`config.mk`:
```
export PLATFORM = asap7
export DESIGN_NAME = pat_gen_engine
export DESIGN_NICKNAME = d
export VERILOG_FILES = /design/src/rtl/pat_gen_engine.sv
export SDC_FILE = /design/constraint.sdc
export NUM_CORES = 1
export LEC_CHECK = 0
export BUFFER_PORTS_ARGS = -buffer_cell BUFx2_ASAP7_75t_R
export CORE_AREA = 1 1 20.8 21
export CORNER = BC
export DETAILED_ROUTE_END_ITERATION = 12
export DIE_AREA = 0 0 21.8 22
export SKIP_CTS_REPAIR_TIMING = 1
export SYNTH_ARGS = -nofsm -noshare
export SYNTH_HDL_FRONTEND = slang
export SYNTH_SLANG_ARGS = --single-unit
```
`constraint.sdc`:
```
# times in ps, capacitances in fF
create_clock -name clk -period 310 [get_ports clk]
set_input_delay 62 -clock clk [delete_from_list [all_inputs] [get_ports clk]]
set_output_delay 62 -clock clk [all_outputs]
set_load 0.5 [all_outputs]
```
`src/rtl/pat_gen_engine.sv`:
```
// pat_gen_engine: plays a bit pattern stored in a byte-wide RAM onto up to
// eight GPIO lines at a programmable step rate.
//
// Ports:
//   clk, rst_n_sync      clock, asynchronous active-low reset
//   enable               run request (rising edge starts a run)
//   repeat_enable        loop back to byte 0 after end_address (live)
//   stage1_count_sel     prescaler select, step = (sel+1) * 2^timestep
//   num_gpio_sel         output width 1/2/4/8 bits
//   timestep_sel         step multiplier exponent, clamped to 15
//   end_address          last pattern byte address
//   ram_rd_en, ram_addr  pattern RAM read request
//   ram_rd_data          RAM data, valid one cycle after ram_rd_en
//   gpio_out             current pattern sample, unused upper bits zero
//   active, done         status: FETCH/RUN, DONE
//
// Optional feature: define PAT_GEN_TRIG_EN to add trig_in; a run then starts
// on enable=1 plus a trig_in rising edge, and every repeat wrap waits (holding
// the last sample) for another trig_in rising edge.
module pat_gen_engine #(
    parameter int unsigned ADDR_W = 13
) (
    input  logic              clk,
    input  logic              rst_n_sync,
    input  logic              enable,
    input  logic              repeat_enable,
    input  logic [3:0]        stage1_count_sel,
    input  logic [1:0]        num_gpio_sel,
    input  logic [4:0]        timestep_sel,
    input  logic [ADDR_W-1:0] end_address,
    output logic              ram_rd_en,
    output logic [ADDR_W-1:0] ram_addr,
    input  logic [7:0]        ram_rd_data,
    output logic [7:0]        gpio_out,
    output logic              active,
`ifdef PAT_GEN_TRIG_EN
    input  logic              trig_in,
`endif
    output logic              done
);

    localparam int unsigned CNT_W = 20;

    typedef enum logic [1:0] {IDLE, FETCH, RUN, DONE} state_t;

    state_t            state;
    logic              en_prev;
    logic              rd_vld_q;
    logic [ADDR_W-1:0] end_q;
    logic [1:0]        gsel_q;
    logic [4:0]        ts_q;
    logic [3:0]        s1_q;
    logic [ADDR_W-1:0] byte_addr;
    logic [7:0]        shift_q;
    logic [3:0]        left_q;
    logic [7:0]        buf_q;
    logic              buf_vld;
    logic [CNT_W-1:0]  step_cnt;
`ifdef PAT_GEN_TRIG_EN
    logic              trig_prev;
`endif

    logic [3:0]        ts_eff;
    logic [CNT_W-1:0]  period_raw;
    logic [CNT_W-1:0]  period;
    logic [3:0]        w_bits;
    logic [7:0]        mask;
    logic [3:0]        spb;
    logic [ADDR_W-1:0] next_addr;
    logic [ADDR_W-1:0] next2_addr;
    logic [7:0]        new_byte;
    logic              at_end;
    logic              start_go;
    logic              wrap_go;

    // Step period, sample geometry and address sequencing from latched config
    always_comb begin
        ts_eff     = (ts_q > 5'd15) ? 4'd15 : ts_q[3:0];
        period_raw = (CNT_W'(s1_q) + CNT_W'(1)) << ts_eff;
        period     = (period_raw < CNT_W'(2)) ? CNT_W'(2) : period_raw;
        w_bits     = 4'd1 << gsel_q;
        mask       = 8'((9'd1 << w_bits) - 9'd1);
        spb        = 4'd8 >> gsel_q;
        at_end     = (byte_addr == end_q);
        next_addr  = at_end ? '0 : byte_addr + ADDR_W'(1);
        next2_addr = (next_addr == end_q) ? '0 : next_addr + ADDR_W'(1);
        // The prefetched byte may still be on the RAM bus when it is needed
        new_byte   = buf_vld ? buf_q : ram_rd_data;
`ifdef PAT_GEN_TRIG_EN
        start_go   = enable & trig_in & ~trig_prev;
        wrap_go    = trig_in & ~trig_prev;
`else
        start_go   = enable & ~en_prev;
        wrap_go    = 1'b1;
`endif
    end

    // Sequencer: state, RAM requests, prefetch buffer and sample output
    always_ff @(posedge clk or negedge rst_n_sync) begin
        if (!rst_n_sync) begin
            state     <= IDLE;
            // Reset as "high" so an enable held through reset is not an edge
            en_prev   <= 1'b1;
            rd_vld_q  <= 1'b0;
            end_q     <= '0;
            gsel_q    <= '0;
            ts_q      <= '0;
            s1_q      <= '0;
            byte_addr <= '0;
            shift_q   <= '0;
            left_q    <= '0;
            buf_q     <= '0;
            buf_vld   <= 1'b0;
            step_cnt  <= '0;
            ram_rd_en <= 1'b0;
            ram_addr  <= '0;
            gpio_out  <= '0;
            active    <= 1'b0;
            done      <= 1'b0;
`ifdef PAT_GEN_TRIG_EN
            trig_prev <= 1'b0;
`endif
        end else begin
            en_prev   <= enable;
            rd_vld_q  <= ram_rd_en & enable;
            ram_rd_en <= 1'b0;
`ifdef PAT_GEN_TRIG_EN
            trig_prev <= trig_in;
`endif
            case (state)
                IDLE: begin
                    gpio_out <= '0;
                    done     <= 1'b0;
                    if (start_go) begin
                        state     <= FETCH;
                        end_q     <= end_address;
                        gsel_q    <= num_gpio_sel;
                        ts_q      <= timestep_sel;
                        s1_q      <= stage1_count_sel;
                        byte_addr <= '0;
                        buf_vld   <= 1'b0;
                        ram_rd_en <= 1'b1;
                        ram_addr  <= '0;
                        active    <= 1'b1;
                    end
                end
                FETCH: begin
                    if (!enable) begin
                        state    <= IDLE;
                        gpio_out <= '0;
                        active   <= 1'b0;
                        buf_vld  <= 1'b0;
                    end else if (rd_vld_q) begin
                        // First byte in hand; prefetch the next one right away
                        state     <= RUN;
                        shift_q   <= ram_rd_data;
                        left_q    <= spb;
                        byte_addr <= '0;
                        step_cnt  <= '0;
                        ram_rd_en <= 1'b1;
                        ram_addr  <= next_addr;
                    end
                end
                RUN: begin
                    if (!enable) begin
                        state    <= IDLE;
                        gpio_out <= '0;
                        active   <= 1'b0;
                        buf_vld  <= 1'b0;
                    end else begin
                        if (rd_vld_q) begin
                            buf_q   <= ram_rd_data;
                            buf_vld <= 1'b1;
                        end
                        if (step_cnt != '0) begin
                            step_cnt <= step_cnt - CNT_W'(1);
                        end else if (left_q != 4'd0) begin
                            gpio_out <= shift_q & mask;
                            shift_q  <= shift_q >> w_bits;
                            left_q   <= left_q - 4'd1;
                            step_cnt <= period - CNT_W'(1);
                        end else if (at_end && !repeat_enable) begin
                            state    <= DONE;
                            gpio_out <= '0;
                            active   <= 1'b0;
                            done     <= 1'b1;
                            buf_vld  <= 1'b0;
                        end else if (!at_end || wrap_go) begin
                            // Byte exhausted: play next byte, request the one after
                            gpio_out  <= new_byte & mask;
                            shift_q   <= new_byte >> w_bits;
                            left_q    <= spb - 4'd1;
                            byte_addr <= next_addr;
                            buf_vld   <= 1'b0;
                            ram_rd_en <= 1'b1;
                            ram_addr  <= next2_addr;
                            step_cnt  <= period - CNT_W'(1);
                        end
                    end
                end
                DONE: begin
                    gpio_out <= '0;
                    if (!enable) begin
                        state <= IDLE;
                        done  <= 1'b0;
                    end
                end
                default: state <= IDLE;
            endcase
        end
    end

endmodule

```
Word-level counts from Yosys, hierarchy flattened --
Index checks and enable logic that the tools add are counted. Widths: inputs -> output; s select.
Operators by class: order comparisons 2, shift operators 6, $add $sub $neg 8, equal/unequal tests 21, muxes and demuxes 82, bitwise logic cells 5, reduce and logical (&&, ||, !) cells 19
Operator list (count):
- $mux 13 | 15
- $mux 20 | 7
- $mux 8 | 12
- $pmux 13 s3 | 2
- $pmux 20 s2 | 1
- $sub 20x1->20 const B | 2
- $mux 4 | 7
- $add 13x1->13 const B | 2
- $eq 13x13->1 | 2
- $pmux 8 s3 | 1
- $reduce_and 6->1 | 4
- $mux 1 | 22
- $lt 20x2->1 const B | 1
- $ne 2x2->1 const B | 10
- $reduce_bool 20->1 | 1
- $shl 5x4->20 | 1
- $and 8x8->8 | 2
- $mux 2 | 8
- $pmux 8 s2 | 1
- $shr 8x4->8 | 2
- $ne 3x3->1 const B | 5
- $pmux 1 s3 | 4
- $pmux 2 s4 | 1
- $pmux 4 s2 | 1
- other kinds (23) | 29
Storage, ports and cells: logic and storage cells 161, output and inout port bits 24, bits in registers 106, bits of input ports 36

Depth between registers and ports, before layout --
Gate-level depths: netlist of the first run.
word-level depth 11, mapped depth 14, gate-level depth less buffers 10

Least setup slack after synthesis of the first run --
OpenSTA, ideal clock, no wires.
kind register to register, start register s1_q[1], end register step_cnt[15], path slack -10.0 ps, required time 295.3 ps, path buffers 3, clock period less this slack 320.0 ps, arrival 305.3 ps, stages on the path, launching flop included 14, library setup time 14.7 ps, cells stage by stage DFFASRHQNx1 -> BUFx6f -> OR3x1 -> BUFx6f -> OR3x1 -> OA211x2 -> OR3x1 -> NAND3x1 -> OA31x2 -> OA211x2 -> BUFx6f -> AND5x1 -> XNOR2x1 -> AO22x2
On the way: word-level cells in the longest chain between the ends 10
Ends and longest elaborated chain:
- from (decl) | RTL line 52 | logic [3:0] s1_q;
- from (signal assigned) | RTL line 139 | s1_q <= stage1_count_sel;
- $add 4x1->5 (*) | RTL line 79 | period_raw = (CNT_W'(s1_q) + CNT_W'(1)) << ts_eff;
- $shl 5x4->20 (*) | RTL line 79
- $lt 20x2->1 | RTL line 80 | period = (period_raw < CNT_W'(2)) ? CNT_W'(2) : period_raw;
- $mux 20 (*) | RTL line 80
- $sub 20x1->20 (*) | RTL line 181, 197
- $mux 20 | RTL line 182 | end else if (at_end && !repeat_enable) begin
- $mux 20 (*) | RTL line 177 | end else if (left_q != 4'd0) begin
- $mux 20 (*) | RTL line 175 | if (step_cnt != '0) begin
- $mux 20 (*) | RTL line 165 | if (!enable) begin
- $pmux 20 s2 (*) | RTL line 130 | case (state)
- to (signal assigned) | RTL line 176 | step_cnt <= step_cnt - CNT_W'(1);
- to (signal assigned) | RTL line 181 | step_cnt <= period - CNT_W'(1);
- to (signal assigned) | RTL line 197 | step_cnt <= period - CNT_W'(1);
- to (decl) | RTL line 58 | logic [CNT_W-1:0] step_cnt;
Mark *: on every way between the ends. The rest lies on a longest branch, timed or not. The select of a mux whose other input is x is not followed. A chain may end at the register's enable or synchronous reset.

Final worst setup path of the first run --
start register s1_q[0], end register step_cnt[13]
Same word-level chain as after synthesis.

==> results of run 1 <==
==> sequential cells by signal, indices dropped and copies added, names as in the netlist <==
register,count
step_cnt,20
byte_addr,13
end_q,13
ram_addr,13
buf_q,8
gpio_out,8
shift_q,8
ts_q,5
left_q,4
s1_q,4
gsel_q,2
state,2
active,1
buf_vld,1
done,1
en_prev,1
ram_rd_en,1
rd_vld_q,1
==> worst reg2reg max path, stage by stage (launching register included) <==
cell and delay (ps):
DFFASRHQNx1_ASAP7_75t_R 49, BUFx3_ASAP7_75t_R 25, NOR3x1_ASAP7_75t_R 24, XNOR2x2_ASAP7_75t_R 30, OA211x2_ASAP7_75t_R 22, OR3x1_ASAP7_75t_R 28
NAND3x1_ASAP7_75t_R 14, OA31x2_ASAP7_75t_R 22, OA211x2_ASAP7_75t_R 23, BUFx3_ASAP7_75t_R 19, AND5x2_ASAP7_75t_R 29, XNOR2x1_ASAP7_75t_R 16
AO22x2_ASAP7_75t_R 16
==> cell type report <==
cell class,instances,area (um^2),share of cell area
Inverter,75,3.30,0.0233
Clock inverter,4,0.306,0.00217
Clock buffer,11,1.33,0.00938
Sequential cell,106,40.2,0.284
Timing Repair Buffer,218,18.8,0.133
Tie cell,106,4.64,0.0328
Tap cell,146,4.26,0.0301
Multi-Input combinational cell,616,68.6,0.485
==> power by group <==
group	internal, uW	switching (uW)	leakage [uW]
Combinational	600	528	0.0701
Sequential	509	84.5	0.0118
Clock	113	180	0.00128
Total	1220	792	0.0831
==> per-stage QoR <==
stage               worst slack [ps]  hold WS (ps)
finish                         -19.0          14.9
detailed placement             -18.1          38.8
global route                   -26.4          11.2
CTS                            -21.8          10.0
global placement               -15.2          38.4
floorplan                      -6.00          36.2
==> cell families (layout without fill, tap and decap cells) <==
group	Yosys count	count (layout)
AO/OA/AOI/OAI	273	274
XOR/XNOR	52	52
buffers and inverters	132	308
flip-flops	106	106
other	1	106
AND/OR/NAND/NOR	290	290
==> routing by layer <==
layer	vias up	wire length [um]	track usage	part of all wire
M1	3479	-	-	-
M2	5193	1140	0.168	0.41
M3	442	1360	0.139	0.49
M4	57	216	0.0186	0.078
M5	0	52	0.0128	0.019
M6	0	0	0	0
M7	-	0	0	0
==> placed cells by master (no fill, tap or decap), types with 9 or more instances in the layout <==
cell	Yosys	final
AND2x2_ASAP7_75t_R	42	40
OA21x2_ASAP7_75t_R	60	60
OAI22x1_ASAP7_75t_R	18	18
AO221x1_ASAP7_75t_R	14	14
AO32x1_ASAP7_75t_R	11	11
XNOR2x2_ASAP7_75t_R	25	25
OR5x1_ASAP7_75t_R	16	16
BUFx6f_ASAP7_75t_R	10	10
NOR2x1_ASAP7_75t_R	46	46
AO21x1_ASAP7_75t_R	82	82
TIEHIx1_ASAP7_75t_R	1	106
INVx1_ASAP7_75t_R	75	74
AND4x1_ASAP7_75t_R	28	27
OR3x1_ASAP7_75t_R	32	29
NAND2x1_ASAP7_75t_R	51	50
AOI21x1_ASAP7_75t_R	12	12
OR2x2_ASAP7_75t_R	15	15
BUFx3_ASAP7_75t_R	5	149
BUFx4_ASAP7_75t_R	0	9
XOR2x2_ASAP7_75t_R	16	16
OA211x2_ASAP7_75t_R	22	22
AND3x1_ASAP7_75t_R	28	28
DFFASRHQNx1_ASAP7_75t_R	106	106
OAI21x1_ASAP7_75t_R	20	20
BUFx2_ASAP7_75t_R	39	59
==> final timing paths <==
path | start | to | cells past startpoint
worst max-delay path | s1_q[0] | step_cnt[13] | 12
min in group asynchronous | rst_n_sync | gpio_out[4] | 1
max in group asynchronous | rst_n_sync | en_prev | 2
worst min-delay path | enable | en_prev | 1
worst min register to register | gpio_out[2] | gpio_out[2] | 1
worst max register to register | s1_q[0] | step_cnt[13] | 12
==> results.md, run 1 <==
Synthesis:
- The synthesized-area fraction occupied by and/or/nand/nor cells is 0.238.
- By area, the combinational part of the netlist is dominated by compound AO/OA/AOI/OAI gates.
- The count of synthesis-stage warnings from yosys is 1.
- In this run the mean area of a mapped cell was 0.136 um^2.
- Sorting the synthesized cells by how often they occur yields DFFASRHQNx1_ASAP7_75t_R, AO21x1_ASAP7_75t_R, INVx1_ASAP7_75t_R.
- The share of flip-flops with an asynchronous set or reset after synthesis is 1.00.
- Synthesis inferred 106 register bits.
- The synthesized-area fraction occupied by ao, oa, aoi and oai cells came to 0.270.
- Ranked by total cell area, the synthesized netlist is headed by DFFASRHQNx1_ASAP7_75t_R, AO21x1_ASAP7_75t_R, OA21x2_ASAP7_75t_R.
- The distinct cell type count after synthesis is 49.
- In the synthesized netlist the dominant register cell turns out to be DFFASRHQNx1_ASAP7_75t_R.
- Of the post-synthesis cell area, the dominant cell type holds 0.345.
- The post-synth design cell area is 116 um^2.
- The sequential share of the synthesized area is 0.345.
- Of the total synthesized cell area, the portion taken by XOR and XNOR cells is 0.0730.
- Counting every instance in the synthesized netlist gives 854.
- The dominant cell by count in the synthesized netlist is DFFASRHQNx1_ASAP7_75t_R.
- The cell taking the most area after synthesis is DFFASRHQNx1_ASAP7_75t_R.
- Of the total synthesized cell area, the portion taken by full adders, half adders and majority gates is 0.

Placement:
- The number of placed instances, taps included, is 1,259.
- The quantity of I/O buffers inserted on ports is 59.
- Detailed placement ended at an HPWL of 2160 um.
- The routability congestion estimate is 0.578.
- The cell area reported after detailed placement is 139 um^2.

Worst setup path:
- The worst setup path is of the reg2reg kind.
- The worst setup path is launched from a flip-flop.
- The data required time of the critical path is 350 ps.
- Together, buffers and inverters on the worst path number 2.
- Among cell families on the critical path, the largest total delay comes from simple AND/OR/NAND/NOR gates.
- For this run, the slowest stage of the critical path takes 49 ps.
- The setup check on the worst reg-to-reg path leaves a slack of -19 ps.
- The endpoint arrival time on the critical path is 369 ps.
- The slowest stage cell on the critical path is DFFASRHQNx1_ASAP7_75t_R.
- The signal on the critical path passes through BUFx3, NOR3x1, XNOR2x2, OA211x2, OR3x1, NAND3x1, OA31x2, OA211x2, BUFx3, AND5x2, XNOR2x1, AO22x2.
- The worst setup path is captured at a flip-flop.
- The peak fanout along the critical path is 9.

Timing:
- The final worst clock skew is 4.10 ps.
- Setup repair after global routing could not meet its margin everywhere.
- The count of final setup violators is 20.
- The worst setup margin is -19.0 ps.
- The final sum of negative setup slack is -228 ps.
- The slew at the pin closest to its max-slew limit is 141 ps.
- For this run, the top clock speed supported by timing is 3040 MHz.
- The time the final worst path needs with I/O delays and setup is 329 ps.
- The normalized max-slew margin is 0.559.
- Dividing the final minimum period by the clock period gives 1.06.
- The number of pins with negative max-slew slack in the final report is 0.
- The number of endpoints with negative hold slack in the final report came to 0.

Pwr:
- The leakage power is 0.0831 uW.
- The design draws 2020 uW.
- The maximum resistive drop on vdd is 3.71 mV.
- The power density relative to cell area is 14,300 nW/um^2.

GRT:
- The global-route usage over all layers is 0.0696.
- The largest net degree at the start of global routing is 50.
- The via count of the first global-routing pass is 8,269.
- The global-route congestion overflow total is 0.
- The global-route wire length before repair is 4310 um.

Floorplan:
- The top-level I/O count is 60.
- Row generation in the floorplan step produced 73 rows.
- The die covers 480 um^2.
- The initial core utilization is 0.299.
- The die is 21.8 um wide.
- The total area inside the core boundary comes to 390 um^2.
- The height of the die is 22 um.

Layout:
- The finished cells cover 141 um^2.
- Measured on the finished design, the core utilization comes to 0.363.
- The synthesis-to-finish area growth is 21.5%.
- The count of placed standard cells in the final layout, fillers left out is 1,282.
- The filler cells instantiated in the layout total 1,888.
- The share of cells above drive strength 1 is 0.395.
- The antenna diode count is 0.
- For this run, the post-layout net count is 1,168.

Route:
- In the routed design, unresolved DRC markers number 0.
- The via density per instance is 7.15.
- The aggregate routed wire length is 2760 um.
- The count of nets left with antenna violations once routing finished came out at 0.
- Dividing the detail-routed wire length by the instance count gives 2.16 um.
- Before antenna repair, the detailed router went through 4 iterations.
- The DRC marker count from the first detailed-route iteration is 187.
- The routed layout has 9,171 vias.

CTS:
- The CTS root buffer is BUFx4_ASAP7_75t_R.
- The clock-pin slew reported for the worst setup and hold paths after clock tree synthesis is 23 ps.
- No sink is reached through more buffers than the 2 on the longest clock path.
- The clock net in this run drives a total of 106 sinks.
- The H-tree depth is 3.
- The CTS tree is done.
- The insertion delay of the later-clocked pin in the worst-skew pair is 54 ps.
- The clock buffer count from CTS is 9.

Run:
- The count of maximum capacitance violations is 0.

Status:
- The final reports fail on setup timing.
- The flow ran to the end, but the final reports show violations.

Worst hold path:
- The worst min-delay path category is in2reg.
Power figures use the tool's default switching activity.
==> run 2: changes to the inputs <==
--- a/config.mk
+++ b/config.mk
@@ -10,6 +10,7 @@
 export CORNER = BC
 export DETAILED_ROUTE_END_ITERATION = 12
 export DIE_AREA = 0 0 21.8 22
+export SETUP_SLACK_MARGIN = 30.0
 export SKIP_CTS_REPAIR_TIMING = 1
 export SYNTH_ARGS = -nofsm -noshare
 export SYNTH_HDL_FRONTEND = slang
==> run 2 against run 1 <==
Net effect:
- critical path type unchanged
- critical path depth unchanged
- critical endpoint is now step_cnt[5]
- routed wire length increased by 2.6%
- core utilization increased by 1.6 points
- the run still ends with setup timing unresolved
- count of clock-buffer cells in the layout increased by 1
==> results.md, run 2 (synthesis results as in run 1) <==
Timing:
- Final hold analysis gives a worst-case slack of 14.6 ps.
- Setup repair after global routing could not meet its margin everywhere.
- The normalized max-slew margin is 0.549.
- The time the final worst path needs with I/O delays and setup is 326 ps.
- The number of endpoints with negative hold slack in the final report is 0.
- The worst setup margin is -15.8 ps.
- The maximum clock frequency is 3070 MHz.
- Setup violations remaining at the end of the flow were counted as 21.
- At the pin with the least slew margin, the transition time is 144 ps.
- The number of pins with negative max-slew slack in the final report is 0.
- The final worst clock skew is 5.68 ps.
- The period utilization is 1.05.

Worst setup path:
- The endpoint arrival time on the critical path is 375 ps.
- The peak fanout along the critical path is 8.
- The data required time of the critical path is 360 ps.
- The critical path endpoint category is a flip-flop.
- The startpoint of the most critical register-to-register path is s1_q[0].
- The register-to-register setup slack is -16 ps.
- The worst setup path is launched from a flip-flop.
- The worst register-to-register path ends at step_cnt[5].
- Measured in cells, the most critical reg-to-reg path has a length of 12.
- The type of the worst setup path is reg2reg.

Layout:
- The number of antenna diodes in the final layout is 0.
- In the final layout, the share of cells above drive strength 1 is 0.429.
- Leaving out fill and tap cells, the most frequent cells in the layout are BUFx3_ASAP7_75t_R, DFFASRHQNx1_ASAP7_75t_R, TIEHIx1_ASAP7_75t_R.
- The register with the most flip-flops in the final layout is step_cnt.
- The cell area after layout is 148 um^2.
- For this run, the post-layout net count is 1,208.
- The register with the most flip-flops in the layout has 20 of them.
- Leaving out fill and tap cells, the most frequent cell in the layout is BUFx3_ASAP7_75t_R.
- The count of filler cells inserted in the layout is 1,873.
- The synthesis-to-finish area growth is 26.8%.
- The final core area utilization is 0.379.

CTS:
- TritonCTS built the clock tree.
- The root buffer cell chosen for the clock tree is BUFx4_ASAP7_75t_R.
- The clock-pin slew reported for the worst setup and hold paths after clock tree synthesis is 23 ps.
- The H-tree depth is 3.
- The deepest clock path buffer count is 2.
- The clock reaches the later pin of the worst-skew pair after 55 ps.
- The clock buffer count from CTS is 9.
- The clock net sink count is 106.

Placement:
- The pre-CTS worst setup slack is -23.5 ps.
- Routability-driven placement finished with a final weighted congestion of 0.622.
- The placed wire-length estimate is 2140 um.
- The placed instances occupy a cell area of 140 um^2.
- During placement, the flow inserted port buffers numbering 59.

Worst hold path:
- The worst hold path begins at enable.
- The path with the worst hold slack has its endpoint at en_prev.
- The tightest min-delay check is of the in2reg type.
- The worst hold path cell count is 1.

Route:
- The remaining number of nets flagged by the antenna check after routing is 0.
- The residual DRC count is 0.
- The average wire length per cell after detail routing is 2.14 um.
- For this block, the initial DRC count from the detailed router was 214.
- The aggregate routed wire length is 2840 um.
- Detailed routing inserted a total of 9,371 vias.
- The first detailed-routing pass ran for 4 iterations.
- Using the TritonRoute via totals, the vias-per-cell ratio works out to 7.08.

GRT:
- The via count of the first global-routing pass is 8,558.
- The global-route wire length before repair is 4340 um.
- The largest net degree at the start of global routing is 50.
- The total overflow left after global routing is 0.
- In the global route stage, overall resource usage came out at 0.0704.

Floorplan:
- 60 I/O pins were placed.
- The floorplan step defined a die boundary enclosing 480 um^2.
- The die is 22 um tall.
- The count of standard-cell rows is 73.
- In this run the horizontal extent of the chip is 21.8 um.
- The area of the core is 390 um^2.
- The initial core utilization is 0.299.

Status:
- The run finished, with violations left.
- The checks that failed: setup timing.

Pwr:
- Dividing total power by cell area gives a power density of 14,400 nW/um^2.
- Summed over all cells, the static leakage comes to 0.0904 uW.
- The maximum resistive drop on vdd is 3.52 mV.
- The overall power of the completed layout is 2120 uW.

Run:
- The tool flagged a number of max-cap violations equal to 0.
run 2: cell types whose count changed in the layout (fill, tap and decap cells not counted), sizes merged:
cell	before	now
CKINVDC	0	1
INV	79	78
NAND2	51	52
AND2	44	45
OA211	22	23
BUF	229	267
run 2: stage by stage:
step	setup TNS (ps)	cells
finish	-144	1323
global route	-267	1323
CTS	-384	1287
detailed placement	-291	1271
global placement	-242	1271
floorplan	-34.3	959
run 2: how the worst max path moves through the flow:
stage             from      endpoint
4_1_cts        s1_q[1]  step_cnt[13]
3_3_place_gp   s1_q[1]  step_cnt[15]
2_1_floorplan  s1_q[0]   step_cnt[4]
5_1_grt        s1_q[0]   step_cnt[3]
6_report       s1_q[0]   step_cnt[5]
3_5_place_dp   s1_q[1]  step_cnt[15]
run 2: area by class of cell:
| class | count | area [um^2] | area share |
|---|---|---|---|
| Multi-Input combinational cell | 619 | 70.1 | 0.475 |
| Clock buffer | 12 | 1.56 | 0.0106 |
| Sequential cell | 106 | 40.2 | 0.272 |
| Tie cell | 106 | 4.64 | 0.0314 |
| Clock inverter | 4 | 0.656 | 0.00444 |
| Tap cell | 146 | 4.26 | 0.0288 |
| Inverter | 75 | 3.37 | 0.0228 |
| Timing Repair Buffer | 255 | 22.8 | 0.155 |
run 2: routing by layer:
metal	routed length [um]	up-vias	GRT usage
M1	-	3561	-
M2	1110	5317	0.157
M3	1480	442	0.150
M4	192	51	0.0171
M5	59	0	0.0166
M6	0	0	0
M7	0	-	0
run 2: critical path, stage by stage, from the launching register on:
cell and delay (ps):
DFFASRHQNx1_ASAP7_75t_R 53, BUFx3_ASAP7_75t_R 25, INVx2_ASAP7_75t_R 9, XNOR2x2_ASAP7_75t_R 29
OA211x2_ASAP7_75t_R 26, AO21x1_ASAP7_75t_R 17, OR5x1_ASAP7_75t_R 34, OA31x2_ASAP7_75t_R 20
OA211x2_ASAP7_75t_R 36, BUFx3_ASAP7_75t_R 20, AND2x4_ASAP7_75t_R 13, AO32x1_ASAP7_75t_R 19
AO21x2_ASAP7_75t_R 18
run 2: power breakdown:
part / switching (uW) / internal (uW)
Combinational: 551 / 641
Clock: 194 / 140
Sequential: 85.1 / 509
==> run 3: changes to the inputs <==
--- a/config.mk
+++ b/config.mk
@@ -10,6 +10,7 @@
 export CORNER = BC
 export DETAILED_ROUTE_END_ITERATION = 12
 export DIE_AREA = 0 0 21.8 22
+export GPL_TIMING_DRIVEN = 0
 export SETUP_SLACK_MARGIN = 30.0
 export SKIP_CTS_REPAIR_TIMING = 1
 export SYNTH_ARGS = -nofsm -noshare
==> run 3 against run 2 <==
Net effect:
- the run still ends with setup timing unresolved
- power down 9.5%
- register-to-register slack worse by 8 ps
- sequential share of layout area up 1.5 points
- core utilization down 1.9 points
==> results.md, run 3 (synthesis results as in run 1) <==
Status:
- The flow ran to the end, but the final reports show violations.
- The checks that failed: setup timing.

Route:
- Dividing the detail-routed wire length by the instance count gives 2.25 um.
- In the routed design, unresolved DRC markers number 0.
- The final route contains 8,974 vias.
- The aggregate routed wire length is 2790 um.
- The first routing iteration left 252 violations.
- In the routed layout, each cell is associated on average with a via count of 7.24.
- The detail route stage leaves a number of antenna-violating nets equal to 0.
- The first-pass detailed-route iteration total is 4.

CTS:
- The clock reaches the later pin of the worst-skew pair after 55 ps.
- The CTS root buffer is BUFx4_ASAP7_75t_R.
- The CTS tree is done.
- The clock-pin slew reported for the worst setup and hold paths after clock tree synthesis is 26 ps.
- CTS saw 106 sinks.
- The H-tree depth is 3.
- The clock passes through at most 2 buffers.
- TritonCTS created 9 clock buffers.

Worst setup path:
- The peak fanout along the critical path is 8.
- The slowest stage of the critical path is the DFFASRHQNx1_ASAP7_75t_R cell.
- The endpoint arrival time on the critical path is 373 ps.
- Setup slack on the worst reg-to-reg path comes out at -24 ps.
- The data required time of the critical path is 349 ps.
- For the worst flop-to-flop path, the logic depth is 14.
- The worst setup path is launched from a flip-flop.
- The worst setup path is of the reg2reg kind.
- The critical path endpoint category is a flip-flop.
- In this run the critical register-to-register path is captured at step_cnt[4].
- The number of buffer and inverter instances along the worst setup path is 4.
- Traced cell by cell, the critical path runs through BUFx6f, OR3x1, BUFx6f, OR3x1, OA211x2, OR3x2, AND3x1, AO31x2, OA211x2, BUFx6f, BUFx12f, NAND2x2, XNOR2x2, OAI22x1.
- The cell family contributing the most delay on the critical path is simple AND/OR/NAND/NOR gates.
- In this run the critical register-to-register path is launched from s1_q[1].
- The delay of the slowest cell on the worst path is 46 ps.
- The most used cell along the critical path is BUFx6f_ASAP7_75t_R.

Layout:
- Relative to the synthesized area, the layout overhead comes to 20.4%.
- Excluding fillers, the count of instances in the completed layout stands at 1,239.
- Leaving out fill and tap cells, the most frequent cells in the layout are DFFASRHQNx1_ASAP7_75t_R, TIEHIx1_ASAP7_75t_R, BUFx2_ASAP7_75t_R.
- More flip-flops sit in one register than any other, and that register is step_cnt.
- The share of cells above drive strength 1 is 0.379.
- The register with the most flip-flops in the layout has 20 of them.
- The antenna diode count is 0.
- In the final design database the tool counted 1,124 nets.
- The count of filler cells inserted in the layout is 1,918.
- The cell area after layout is 140 um^2.

Placement:
- The placed wire-length estimate is 2090 um.
- The pre-CTS worst setup slack is -24.2 ps.
- Routability-driven placement finished with a final weighted congestion of 0.585.
- The cell count after placement is 1,165.
- The quantity of I/O buffers inserted on ports is 59.
- After detailed placement, the total cell area comes to 131 um^2.

Timing:
- The worst setup margin is -23.8 ps.
- The period utilization is 1.08.
- Measured against its own limit, the worst slew margin works out to 0.577.
- Setup repair after global routing could not meet its margin everywhere.
- The final worst clock skew is 6.58 ps.
- The number of pins with negative max-slew slack in the final report is 0.
- The slew at the pin closest to its max-slew limit is 135 ps.
- Adding up every negative setup slack in the final design gives -451 ps.
- The number of endpoints with negative hold slack in the final report is 0.
- Setup violations remaining at the end of the flow were counted as 29.
- After layout, the minimum clock period comes to 334 ps.
- The maximum clock frequency is 3000 MHz.

GRT:
- The via count of the first global-routing pass is 7,944.
- Across every metal layer, demand over resource in global routing totals 0.0692.
- The global-route congestion overflow total is 0.
- The largest net degree at the start of global routing is 58.
- The first global-routing pass estimated 4250 um of wire.

Floorplan:
- The die covers 480 um^2.
- In this run the horizontal extent of the chip is 21.8 um.
- The area of the core is 390 um^2.
- The initial utilization of the core area, before any placement, comes to 0.299.
- The initialized floorplan defines 73 standard-cell rows.
- The top-level I/O count is 60.
- The height of the die is 22 um.

Worst hold path:
- The worst hold path belongs to the class in2reg.
- The worst hold path cell count is 1.
- The sink of the worst hold path is en_prev.
- The worst hold path begins at enable.

Pwr:
- In this run the static leakage power is 0.0827 uW.
- The maximum resistive drop on vdd is 2.80 mV.
- Power spread over the standard cell area amounts to 13,700 nW/um^2.

Run:
- The count of maximum capacitance violations is 0.
[run 3: area by class of cell]
cell class	count	area [um^2]	area share
timing repair buffer	117	10.2	0.0725
clock buffer	9	0.919	0.00656
tap	146	4.26	0.0304
sequential	106	40.2	0.287
clock inverter	7	1.34	0.00957
buffer	57	6.07	0.0433
tie	106	4.64	0.0331
multi-input combinational	616	69.2	0.494
inverter	75	3.35	0.0239
[run 3: metal layers]
metal  global-route usage  routed length (um)  vias up
M7                      0                   0        -
M6                      0                   0        0
M5                 0.0140                  51        0
M4                 0.0134                 198       49
M3                  0.141                1400      445
M2                  0.167                1150     5093
M1                      -                   -     3387
[run 3: worst max path at each step]
stage / start / cells past startpoint / endpoint / slack, ps
final: s1_q[1] / 14 / step_cnt[4] / -24
after global routing: ts_q[4] / 14 / step_cnt[10] / -31
after CTS: byte_addr[2] / 12 / ram_addr[12] / -30
after detailed placement: byte_addr[0] / 12 / ram_addr[12] / -24
after global placement: byte_addr[2] / 12 / ram_addr[12] / -24
after floorplan: s1_q[0] / 13 / step_cnt[4] / -6
[run 3: per-stage QoR]
step / hold slack [ps] / total power (uW) / utilization
6_report: 5.49 / 1920 / 0.360
3_5_place_dp: 38.9 / 1580 / 0.336
3_3_place_gp: 39.0 / 1580 / 0.335
2_1_floorplan: 36.2 / 1440 / -
4_1_cts: 2.10 / 1880 / 0.342
5_1_grt: 0.613 / 1990 / 0.360
[run 3: power breakdown]
part | leakage, uW | internal [uW] | total, uW | switching, uW
Clock | 0.00135 | 92.8 | 303 | 210
Combinational | 0.0696 | 516 | 1020 | 504
Sequential | 0.0118 | 510 | 595 | 85.4
Total | 0.0827 | 1120 | 1920 | 800
